## config.mk

```make
export PLATFORM = asap7
export DESIGN_NAME = rst_sequencer
export DESIGN_NICKNAME = d
export VERILOG_FILES = /design/src/rtl/rst_sequencer_pkg.sv /design/src/rtl/rst_sequencer_pulse_gen.sv /design/src/rtl/rst_sequencer.sv
export SDC_FILE = /design/constraint.sdc
export NUM_CORES = 1
export LEC_CHECK = 0
export BUFFER_PORTS_ARGS = -buffer_cell BUFx4_ASAP7_75t_R
export CAP_MARGIN = 10
export CORE_ASPECT_RATIO = 0.75
export CORE_MARGIN = 1.2
export CORE_UTILIZATION = 40
export CORNER = WC
export DETAILED_ROUTE_END_ITERATION = 10
export GPL_TIMING_DRIVEN = 0
export PLACE_DENSITY = 0.68
export SYNTH_ARGS = -nofsm -noshare
export SYNTH_HDL_FRONTEND = slang
export SYNTH_SLANG_ARGS = --single-unit
export TNS_END_PERCENT = 10
```

## constraint.sdc

```tcl
# times in ps, capacitances in fF
create_clock -name clk -period 450 [get_ports clk]
set_input_delay 90 -clock clk [delete_from_list [all_inputs] [get_ports clk]]
set_output_delay 90 -clock clk [all_outputs]
set_load 5 [all_outputs]
```

## src/rtl/rst_sequencer_pkg.sv

```systemverilog
// Shared types and helpers for the reset sequencer: state encoding and
// the width helper used to size the cycle counter.
package rst_sequencer_pkg;

    typedef enum logic [1:0] {
        ST_HOLD    = 2'b00,
        ST_RELEASE = 2'b01,
        ST_DONE    = 2'b10,
        ST_SWRST   = 2'b11
    } seq_state_e;

    function automatic int max3(input int a, input int b, input int c);
        int m;
        m = (a > b) ? a : b;
        return (m > c) ? m : c;
    endfunction

endpackage

```

## src/rtl/rst_sequencer_pulse_gen.sv

```systemverilog
// Rising-edge detector for the software reset request: one registered copy
// of the request, the pulse is high on the cycle the request first rises.
module pulse_gen (
    input  logic clk,
    input  logic rst,
    input  logic i_req,
    output logic o_pulse
);

    logic r_req_d;

    // Delayed copy of the request, sampled every cycle in every state
    always_ff @(posedge clk or negedge rst) begin
        if (!rst) begin
            r_req_d <= 1'b0;
        end else begin
            r_req_d <= i_req;
        end
    end

    assign o_pulse = i_req & ~r_req_d;

endmodule

```

## src/rtl/rst_sequencer.sv

```systemverilog
// Releases NUM_OUT active-low block resets one at a time after a power-on
// hold, and re-runs the sequence on a software reset request.
module rst_sequencer
    import rst_sequencer_pkg::*;
#(
    parameter int NUM_OUT      = 3,
    parameter int HOLD_CYCLES  = 16,
    parameter int GAP_CYCLES   = 4,
    parameter int SWRST_CYCLES = 8
) (
    input  logic               clk,
    input  logic               rst,
    input  logic               sw_rst_req,
    output logic [NUM_OUT-1:0] rst_out,
    output logic               seq_done,
    output logic               busy
);

    localparam int CW = $clog2(max3(HOLD_CYCLES, GAP_CYCLES, SWRST_CYCLES) + 1);
    localparam int IW = $clog2(NUM_OUT + 1);

    localparam logic [CW-1:0]      HOLD_LAST  = CW'(HOLD_CYCLES - 1);
    localparam logic [CW-1:0]      GAP_LAST   = CW'(GAP_CYCLES - 1);
    localparam logic [CW-1:0]      SWRST_LAST = CW'(SWRST_CYCLES - 1);
    localparam logic [IW-1:0]      IDX_LAST   = IW'(NUM_OUT - 1);
    localparam logic [NUM_OUT-1:0] OUT_ONE    = NUM_OUT'(1);

    seq_state_e         r_state;
    seq_state_e         w_state_nx;
    logic [CW-1:0]      r_cnt;
    logic [CW-1:0]      w_cnt_nx;
    logic [IW-1:0]      r_idx;
    logic [IW-1:0]      w_idx_nx;
    logic [NUM_OUT-1:0] r_rst_out;
    logic [NUM_OUT-1:0] w_rst_out_nx;
    logic               r_seq_done;
    logic               w_done_nx;
    logic               w_trig;

    pulse_gen u_pulse_gen (
        .clk     (clk),
        .rst     (rst),
        .i_req   (sw_rst_req),
        .o_pulse (w_trig)
    );

    // Next-state, counter, release index and output decisions
    always_comb begin
        w_state_nx   = r_state;
        w_cnt_nx     = r_cnt + CW'(1);
        w_idx_nx     = r_idx;
        w_rst_out_nx = r_rst_out;
        w_done_nx    = r_seq_done;
        case (r_state)
            ST_HOLD, ST_SWRST: begin
                if (((r_state == ST_HOLD) && (r_cnt == HOLD_LAST)) ||
                    ((r_state == ST_SWRST) && (r_cnt == SWRST_LAST))) begin
                    w_rst_out_nx = OUT_ONE;
                    w_idx_nx     = IW'(1);
                    w_cnt_nx     = '0;
                    if (NUM_OUT == 1) begin
                        w_state_nx = ST_DONE;
                        w_done_nx  = 1'b1;
                    end else begin
                        w_state_nx = ST_RELEASE;
                    end
                end else begin
                    w_state_nx = r_state;
                end
            end
            ST_RELEASE: begin
                if (r_cnt == GAP_LAST) begin
                    w_rst_out_nx = r_rst_out | (OUT_ONE << r_idx);
                    w_cnt_nx     = '0;
                    if (r_idx == IDX_LAST) begin
                        w_state_nx = ST_DONE;
                        w_done_nx  = 1'b1;
                    end else begin
                        w_idx_nx = r_idx + IW'(1);
                    end
                end else begin
                    w_state_nx = ST_RELEASE;
                end
            end
            ST_DONE: begin
                w_cnt_nx = '0;
                // Only a fresh rising edge of the request re-runs the sequence
                if (w_trig) begin
                    w_rst_out_nx = '0;
                    w_done_nx    = 1'b0;
                    w_idx_nx     = '0;
                    w_state_nx   = ST_SWRST;
                end else begin
                    w_state_nx = ST_DONE;
                end
            end
            default: begin
                w_state_nx   = ST_HOLD;
                w_cnt_nx     = '0;
                w_idx_nx     = '0;
                w_rst_out_nx = '0;
                w_done_nx    = 1'b0;
            end
        endcase
    end

    // State, counter, index and output flops
    always_ff @(posedge clk or negedge rst) begin
        if (!rst) begin
            r_state    <= ST_HOLD;
            r_cnt      <= '0;
            r_idx      <= '0;
            r_rst_out  <= '0;
            r_seq_done <= 1'b0;
        end else begin
            r_state    <= w_state_nx;
            r_cnt      <= w_cnt_nx;
            r_idx      <= w_idx_nx;
            r_rst_out  <= w_rst_out_nx;
            r_seq_done <= w_done_nx;
        end
    end

    assign rst_out  = r_rst_out;
    assign seq_done = r_seq_done;
    assign busy     = (r_state != ST_DONE);

endmodule
```

==> results of run 1 <==
## metal layers
layer	vias up	track usage, %	part of all wire [%]
M7	-	0	0
M1	291	-	-
M4	6	2.17	5.6
M3	26	7.08	44
M5	0	0.920	2.2
M2	428	9.07	47
M6	0	0	0
## cells by family after synthesis
kind of cell | Yosys count | synth area share, %
other | 1 | 0.371
and+or+nand+nor | 28 | 22.9
buffers and inverters | 14 | 7.05
DFF | 14 | 45.0
AOI/OAI and AO/OA | 16 | 17.7
xor gates and xnor gates | 5 | 7.05
## per-stage QoR
stage	util, %	area (um^2)	setup slack [ps]	hold slack (ps)	power (mW)
after floorplan	-	12.4	63.6	61.8	0.0896
after global placement	52.2	14.0	44.8	82.6	0.100
after detailed placement	52.2	14.0	44.6	83.6	0.101
after CTS	53.8	14.4	9.43	24.6	0.122
after global routing	54.4	14.6	3.72	22.2	0.127
final	54.4	14.6	20.0	25.3	0.122
## state kept, by name (all words and copies together), names as in the netlist
name and flops:
seq_done 1, r_cnt 5, r_idx 2, u_pulse_gen.r_req_d 1
rst_out 3, r_state 2
## how the worst max path moves through the flow
stage | start | to | slack [ps] | depth (start not counted)
2_1_floorplan | r_cnt[3] | r_idx[0] | 64 | 5
3_3_place_gp | r_state[0] | r_state[0] | 45 | 5
3_5_place_dp | r_cnt[3] | rst_out[0] | 45 | 5
4_1_cts | r_state[1] | busy | 9 | 5
5_1_grt | r_state[1] | busy | 4 | 5
6_report | r_state[1] | busy | 20 | 5
## final cells by class
type | count | area [um^2] | share of cell area (%)
multi-input cells | 49 | 5.61 | 38.5
plain buffers | 3 | 0.365 | 2.50
clock buffers | 4 | 0.394 | 2.70
tie cells | 14 | 0.612 | 4.20
flip-flops and latches | 14 | 5.31 | 36.4
well taps | 32 | 0.933 | 6.39
inverters | 11 | 0.510 | 3.50
repair buffers | 9 | 0.860 | 5.89
## report_power, final
| part | internal [mW] | total (mW) | switching (mW) |
|---|---|---|---|
| registers | 0.0319 | 0.0391 | 0.00718 |
| clock network | 0.0112 | 0.0207 | 0.00953 |
| logic | 0.0305 | 0.0619 | 0.0313 |
| total | 0.0735 | 0.122 | 0.0480 |
## layout by cell type, fill, tap and decap left out, types with 2 or more instances in the layout
cell / Yosys / routed
OA211x2_ASAP7_75t_R: 2 / 2
NAND2x1_ASAP7_75t_R: 5 / 5
NOR3x1_ASAP7_75t_R: 2 / 2
OA21x2_ASAP7_75t_R: 3 / 3
INVx2_ASAP7_75t_R: 1 / 2
DFFASRHQNx1_ASAP7_75t_R: 14 / 14
INVx1_ASAP7_75t_R: 10 / 9
XNOR2x2_ASAP7_75t_R: 2 / 2
BUFx6f_ASAP7_75t_R: 1 / 2
XNOR2x1_ASAP7_75t_R: 2 / 2
NOR2x1_ASAP7_75t_R: 2 / 2
BUFx2_ASAP7_75t_R: 1 / 6
AND3x1_ASAP7_75t_R: 4 / 4
BUFx4_ASAP7_75t_R: 0 / 7
AND2x2_ASAP7_75t_R: 4 / 4
AOI211x1_ASAP7_75t_R: 3 / 3
OR3x1_ASAP7_75t_R: 6 / 6
TIEHIx1_ASAP7_75t_R: 1 / 14
OAI21x1_ASAP7_75t_R: 3 / 3
OR2x2_ASAP7_75t_R: 2 / 2
## worst max-delay path, cell delays in order (launching register included)
cell and delay [ps]:
DFFASRHQNx1_ASAP7_75t_R 100, BUFx6f_ASAP7_75t_R 40, INVx2_ASAP7_75t_R 18, AND2x2_ASAP7_75t_R 40, INVx2_ASAP7_75t_R 25, BUFx4_ASAP7_75t_R 53
## timing repair
action	in CTS	in global routing
setup buffers	0	2
gates resized for setup	1	1
cloned	0	0
endpoints found under the setup margin	1	1
==> flow_summary.toml, run 1 <==
[critical_path]
startpoint_of_the_lowest_slack_register_to_register_path = "r_state[1]"
worst_setup_path_end_kind = "output pin"
worstSetupStartpointType = "flip-flop"
setup.worst_path.class = "flip-flop to output pin"
r2r_cells = 7
worst-path-max-fanout = 6
reg_to_reg_end = "rst_out[0]"
crit_path_dat_ps = 340
timing.critical_path.required_ps = 360
rrSetupSlack_ps = 29

[cells_and_area]
diodes_inserted = 0
layout.nets = 108
layout-drive-gt1-share_pct = 34.6
layoutNonFillerInstCount = 136
fillerInstances = 144
synthToLayoutAreaGrowth_pct = 23.7

[sta]
finClkSkew_ps = 5.19
final_critical_path_time_including_i_o_delays_and_setup_ps = 430
max-slew-margin-rel_pct = 68.8
post-route-period-util_pct = 95.6
fmaxAchievable_ghz = 2.33
setup_viol = 0
worst_pin_slew_ps = 99.9
final_max_slew_viol_count = 0
totalNegativeSetupSlack_ps = 0
grt_setup_unrepaired = "no"
timing_hold_violations_final = 0

[drt]
route.m4.wl_um = 10
wl_m2_um = 84
route.m3.wl_um = 80
finalWirelength_um = 180
via_count = 751
ant_nets = 0
route.detailed.vias_per_inst = 5.52
drt_iter0_drc = 9
drcViolationCount = 0
dr.pass1.iters = 2
detailed_route_wire_length_per_cell_um = 1.32

[placed_design]
gp_weighted_congestion = 0.488
dp_cells = 130
placement.io_buffers = 7
place.detailed.hpwl_um = 140

[pwr]
power.static_leakage_nw = 162
power_density_nw_per_um2 = 8330
vdd_ir_max_uv = 1660

[synth]
synth_area_um2 = 11.8
yosysWarningCount = 1
synthMostInstantiatedCell = "DFFASRHQNx1_ASAP7_75t_R"
synth-seq-cells = 14
synth_ff_type = "DFFASRHQNx1_ASAP7_75t_R"
syn-mean-instance-area_um2 = 0.151
postSynth.asyncResetShare_pct = 100
synth_commonest_cells = "14 x DFFASRHQNx1_ASAP7_75t_R, 10 x INVx1_ASAP7_75t_R, 6 x OR3x1_ASAP7_75t_R"
post_synthesis_cell_type_with_the_largest_combined_area = "DFFASRHQNx1_ASAP7_75t_R"
synth.lib_cells_used.distinct = 29
netlist_instances = 78
synth.area.top_cells = "DFFASRHQNx1_ASAP7_75t_R 45%, AOI211x1_ASAP7_75t_R 4.4%, OR3x1_ASAP7_75t_R 4.4%, INVx1_ASAP7_75t_R 3.7%, NAND2x1_ASAP7_75t_R 3.7%"
synth-seq-area-share_pct = 45.0
post-synth-top-area-fraction_pct = 45.0

[grt]
grt_pass1_vias = 699
grt_pass1_wl_um = 313
grt.total_usage_pct = 3.93
grt_start_max_net_pins = 15
gr-total-overflow = 0

[clocking]
clock-sinks = 14
cts_hold_repair.buffers = 0
cts.clk_slew.worst_paths_ps = 42
cts_made_buffers = 3
cts_root_buf = "BUFx2_ASAP7_75t_R"
worst_skew_pair.late_latency_ps = 63
cts-root-to-sink-buffers = 2
cts-htree-levels = 1
cts_tree = "built"

[floorplan]
die_area_um2 = 61.6
placeableCoreArea_um2 = 26.8
placementRows = 16
io_pins = 8
initial_utilization_pct = 44.0
die_width_um = 8.67
die-height_um = 7.10

[flow_run]
timing.max_cap.violations = 0

[min_path]
hold_class = "input port to asynchronous set/reset pin"

[outcome]
status = "finished clean"
Note: power is estimated with default switching activity, not from simulation.
==> run 2: changes to the inputs <==
--- a/config.mk
+++ b/config.mk
@@ -6,7 +6,7 @@
 export NUM_CORES = 1
 export LEC_CHECK = 0
 export BUFFER_PORTS_ARGS = -buffer_cell BUFx4_ASAP7_75t_R
-export CAP_MARGIN = 10
+export CAP_MARGIN = 20
 export CORE_ASPECT_RATIO = 0.75
 export CORE_MARGIN = 1.2
 export CORE_UTILIZATION = 40
@@ -14,6 +14,7 @@
 export DETAILED_ROUTE_END_ITERATION = 10
 export GPL_TIMING_DRIVEN = 0
 export PLACE_DENSITY = 0.68
+export SETUP_SLACK_MARGIN = 50.0
 export SYNTH_ARGS = -nofsm -noshare
 export SYNTH_HDL_FRONTEND = slang
 export SYNTH_SLANG_ARGS = --single-unit
==> flow_summary.toml, run 2 (synthesized netlist as in run 1, its figures left out) <==
[cells_and_area]
fillerInstances = 135
most_frequent_cells_in_the_layout = "14 x DFFASRHQNx1_ASAP7_75t_R, 14 x TIEHIx1_ASAP7_75t_R, 13 x BUFx2_ASAP7_75t_R"
layout.nets = 117
layout-drive-gt1-share_pct = 40.7
diodes_inserted = 0
max_flop_register = "r_cnt"
synthToLayoutAreaGrowth_pct = 32.0
largest_register_ff_count = 5

[sta]
finClkSkew_ps = 5.34
setup_viol = 0
final_critical_path_time_including_i_o_delays_and_setup_ps = 398
max-slew-margin-rel_pct = 69.5
post-route-period-util_pct = 88.3
final_max_slew_viol_count = 0
fmaxAchievable_ghz = 2.52
worst_pin_slew_ps = 97.6
timing_hold_violations_final = 0
grt_setup_unrepaired = "yes"
totalNegativeSetupSlack_ps = 0

[critical_path]
rrSetupSlack_ps = 52
worstSetupStartpointType = "flip-flop"
timing.critical_path.required_ps = 517
worst_setup_path_end_kind = "flip-flop"
r2r_cells = 6
crit_path_dat_ps = 465
setup.worst_path.class = "flip-flop to flip-flop"
startpoint_of_the_lowest_slack_register_to_register_path = "r_cnt[0]"
reg_to_reg_end = "r_cnt[2]"
worst-path-max-fanout = 4

[grt]
gr-total-overflow = 0
grt_pass1_wl_um = 321
grt_start_max_net_pins = 15
grt_pass1_vias = 724
grt.total_usage_pct = 4.01

[placed_design]
place.detailed.hpwl_um = 140
placement.io_buffers = 7
gp_weighted_congestion = 0.488

[drt]
drcViolationCount = 0
via_count = 832
wl_m2_um = 80
route.detailed.vias_per_inst = 5.74
route.m3.wl_um = 95
dr.pass1.iters = 2
route.m4.wl_um = 14
ant_nets = 0
drt_iter0_drc = 5
finalWirelength_um = 194
detailed_route_wire_length_per_cell_um = 1.34

[pwr]
vdd_ir_max_uv = 1590
power_density_nw_per_um2 = 8420
power.static_leakage_nw = 190
report.power.total_mw = 0.131

[clocking]
cts_tree = "built"
cts-htree-levels = 1
clock-sinks = 14
cts_root_buf = "BUFx2_ASAP7_75t_R"
cts_made_buffers = 3
cts.clk_slew.worst_paths_ps = 42
cts_hold_repair.buffers = 0
worst_skew_pair.late_latency_ps = 63
cts-root-to-sink-buffers = 2

[floorplan]
placementRows = 16
die_area_um2 = 61.6
die_width_um = 8.67
die-height_um = 7.10
placeableCoreArea_um2 = 26.8
io_pins = 8
initial_utilization_pct = 44.0

[outcome]
status = "finished clean"

[min_path]
hold_class = "input port to asynchronous set/reset pin"

[flow_run]
timing.max_cap.violations = 0
[run 2: critical path: stages (launching register included)]
cell and delay [ps]:
DFFASRHQNx1_ASAP7_75t_R 119, OR3x1_ASAP7_75t_R 70, OR2x2_ASAP7_75t_R 47, AO21x2_ASAP7_75t_R 48, AND2x4_ASAP7_75t_R 33, OA211x2_ASAP7_75t_R 56
BUFx6f_ASAP7_75t_R 27
[run 2: layout make-up]
| type | instances | area, um^2 | share of cell area, % |
|---|---|---|---|
| buffer | 3 | 0.365 | 2.34 |
| clock buffer | 4 | 0.394 | 2.53 |
| multi-input combinational | 49 | 5.67 | 36.4 |
| tap | 32 | 0.933 | 5.99 |
| timing repair buffer | 18 | 1.74 | 11.1 |
| tie | 14 | 0.612 | 3.93 |
| sequential | 14 | 5.31 | 34.1 |
| inverter | 11 | 0.554 | 3.56 |
[run 2: power breakdown]
group / switching (mW) / internal [mW]
sequential: 0.00766 / 0.0319
combinational: 0.0342 / 0.0366
clock: 0.00953 / 0.0112
total: 0.0514 / 0.0796
[run 2: how the worst max path moves through the flow]
stage | start | cells after the start | endpoint | slack, ps
after global routing | r_state[1] | 7 | rst_out[0] | 43
final | r_cnt[0] | 6 | r_cnt[2] | 52
after detailed placement | r_cnt[3] | 5 | rst_out[0] | 45
after floorplan | r_cnt[3] | 5 | r_idx[0] | 64
after global placement | r_state[0] | 5 | r_state[0] | 45
after CTS | r_state[1] | 5 | busy | 39
[run 2: routing by layer]
| metal | GRT usage [%] | vias to the layer above | share of wire, % |
|---|---|---|---|
| M4 | 2.17 | 6 | 7.2 |
| M7 | 0 | - | 0 |
| M3 | 7.49 | 42 | 49 |
| M5 | 0.920 | 0 | 2.1 |
| M6 | 0 | 0 | 0 |
| M2 | 9.01 | 475 | 41 |
| M1 | - | 309 | - |
[run 2: what timing repair did]
item | in CTS | in global routing
resized for setup | 6 | 4
endpoints found under the setup margin | 5 | 7
setup buffers | 3 | 8
pin swaps | 2 | 2
gates cloned | 0 | 0
[run 2: through the flow]
step / setup WS [ps] / instances / area [um^2] / hold WS (ps) / util [%]
2_1_floorplan: 63.6 / 91 / 12.4 / 61.8 / -
3_3_place_gp: 44.8 / 130 / 14.0 / 82.6 / 52.2
3_5_place_dp: 44.6 / 130 / 14.0 / 83.6 / 52.2
4_1_cts: 38.8 / 137 / 14.8 / 24.6 / 55.2
5_1_grt: 43.3 / 145 / 15.6 / 22.2 / 58.0
6_report: 52.4 / 145 / 15.6 / 25.1 / 58.0
==> run 3: changes to the inputs <==
--- a/config.mk
+++ b/config.mk
@@ -6,16 +6,15 @@
 export NUM_CORES = 1
 export LEC_CHECK = 0
 export BUFFER_PORTS_ARGS = -buffer_cell BUFx4_ASAP7_75t_R
-export CAP_MARGIN = 20
 export CORE_ASPECT_RATIO = 0.75
 export CORE_MARGIN = 1.2
 export CORE_UTILIZATION = 40
 export CORNER = WC
 export DETAILED_ROUTE_END_ITERATION = 10
 export GPL_TIMING_DRIVEN = 0
-export PLACE_DENSITY = 0.68
+export PLACE_DENSITY_LB_ADDON = 0.25
 export SETUP_SLACK_MARGIN = 50.0
 export SYNTH_ARGS = -nofsm -noshare
 export SYNTH_HDL_FRONTEND = slang
 export SYNTH_SLANG_ARGS = --single-unit
-export TNS_END_PERCENT = 10
+export TNS_END_PERCENT = 1
==> flow_summary.toml, run 3 (synthesized netlist as in run 1, its figures left out) <==
[outcome]
status = "finished clean"

[sta]
final.setup.worst_slack_ps = 52.3
worst_hold_slack_ps = 28.0
fmaxAchievable_ghz = 2.51
setup_viol = 0
final_critical_path_time_including_i_o_delays_and_setup_ps = 398
post-route-period-util_pct = 88.4
timing_hold_violations_final = 0
totalNegativeSetupSlack_ps = 0
finClkSkew_ps = 4.12
final_max_slew_viol_count = 0
grt_setup_unrepaired = "yes"
worst_pin_slew_ps = 92.4
max-slew-margin-rel_pct = 71.1

[cells_and_area]
post_route_utilization_pct = 55.9
multiInputGateArea_um2 = 5.67
largest_register_ff_count = 5
design_area_um2 = 15.0
diodes_inserted = 0
fillerInstances = 134
most_frequent_cells_in_the_layout = "14 x DFFASRHQNx1_ASAP7_75t_R, 14 x TIEHIx1_ASAP7_75t_R, 9 x BUFx2_ASAP7_75t_R"
synthToLayoutAreaGrowth_pct = 27.2
layout.nets = 112
max_flop_register = "r_cnt"
register_area_um2 = 5.31
layoutNonFillerInstCount = 139
layout-drive-gt1-share_pct = 37.4

[critical_path]
setup.worst_path.class = "flip-flop to flip-flop"
cp_common_cell = "OR3x1_ASAP7_75t_R"
crit_path_dat_ps = 429
worst_setup_path_end_kind = "flip-flop"
worst-path-max-fanout = 5
timing.critical_path.required_ps = 481
worstSetupStartpointType = "flip-flop"
worst_path_largest_cell_delay_ps = 98
critical-path-slowest-cell = "DFFASRHQNx1_ASAP7_75t_R"
worstPathCellList = "BUFx6f -> BUFx12f -> XNOR2x1 -> OA31x2 -> OR3x1 -> OR3x1 -> OAI21x1"

[drt]
detailed_route_wire_length_per_cell_um = 1.35
highest-signal-layer = "M5"
drt_iter0_drc = 26
finalWirelength_um = 188
route.m4.wl_um = 15
ant_nets = 0
route.m3.wl_um = 95
route.detailed.vias_per_inst = 5.77
dr.pass1.iters = 2
drcViolationCount = 0
wl_m2_um = 72
via_count = 802

[grt]
grt.total_usage_pct = 4.19
gr-total-overflow = 0
grt_pass1_wl_um = 330
grt_pass1_vias = 703
grt_start_max_net_pins = 15

[placed_design]
dp_cells = 130
dp_slack_ps = 43.8
gp_weighted_congestion = 0.476
place.detailed.hpwl_um = 137
placement.io_buffers = 7
placed_area_um2 = 14.0

[pwr]
power_density_nw_per_um2 = 8100
report.power.total_mw = 0.121
vdd_ir_max_uv = 1840
power.static_leakage_nw = 177

[flow_run]
timing.max_cap.violations = 0

[floorplan]
die_width_um = 8.67
initial_utilization_pct = 44.0
placementRows = 16
die-height_um = 7.10
placeableCoreArea_um2 = 26.8
io_pins = 8
die_area_um2 = 61.6

[clocking]
clock-sinks = 14
cts.clk_slew.worst_paths_ps = 38
cts_root_buf = "BUFx2_ASAP7_75t_R"
cts-htree-levels = 1
cts-root-to-sink-buffers = 2
cts_made_buffers = 3
cts_hold_repair.buffers = 0
cts_tree = "built"
worst_skew_pair.late_latency_ps = 61

[min_path]
hold_class = "input port to asynchronous set/reset pin"
==> run 3: area by class of cell <==
type	count	share of cell area [%]
clock buffer	3	1.46
buffer	3	2.43
timing repair buffer	13	9.04
tap	32	6.22
tie	14	4.08
multi-input combinational	49	37.8
sequential	14	35.4
inverter	11	3.60
==> run 3: worst paths after layout <==
kind	from	endpoint	slack, ps	cells after the start
min reg2reg	rst_out[0]	rst_out[0]	82	1
min in group clk	sw_rst_req	u_pulse_gen.r_req_d	38	1
min	rst	r_state[1]	28	1
max reg2reg	r_state[1]	rst_out[0]	52	7
max	r_state[1]	rst_out[0]	52	7
max in group asynchronous	rst	r_cnt[2]	400	1
==> run 3: per-layer routing <==
metal  GRT usage [%]  vias up
M7                 0        -
M6                 0        0
M5             0.920        0
M4              2.37        7
M3              8.12       39
M2              9.05      458
M1                 -      298
==> run 3: worst max-delay path: cells and delay by family, from the launching register on <==
kind	cells	cell delay, ps
compound gates	2	61
xor+xnor	1	35
buf+inv	2	63
flops	1	98
simple gates	2	109
==> run 3: timing repair <==
action | 4_1_cts | 5_1_grt
gates cloned | 0 | 0
resized for setup | 7 | 2
setup buffers | 5 | 1
pin swaps | 2 | 2
endpoints found under the setup margin | 5 | 7
==> run 3: report_power, final <==
part / internal [mW] / leakage (nW) / switching, mW
clock network: 0.00537 / 2.83 / 0.00889
registers: 0.0319 / 29.6 / 0.00770
logic: 0.0348 / 144 / 0.0326
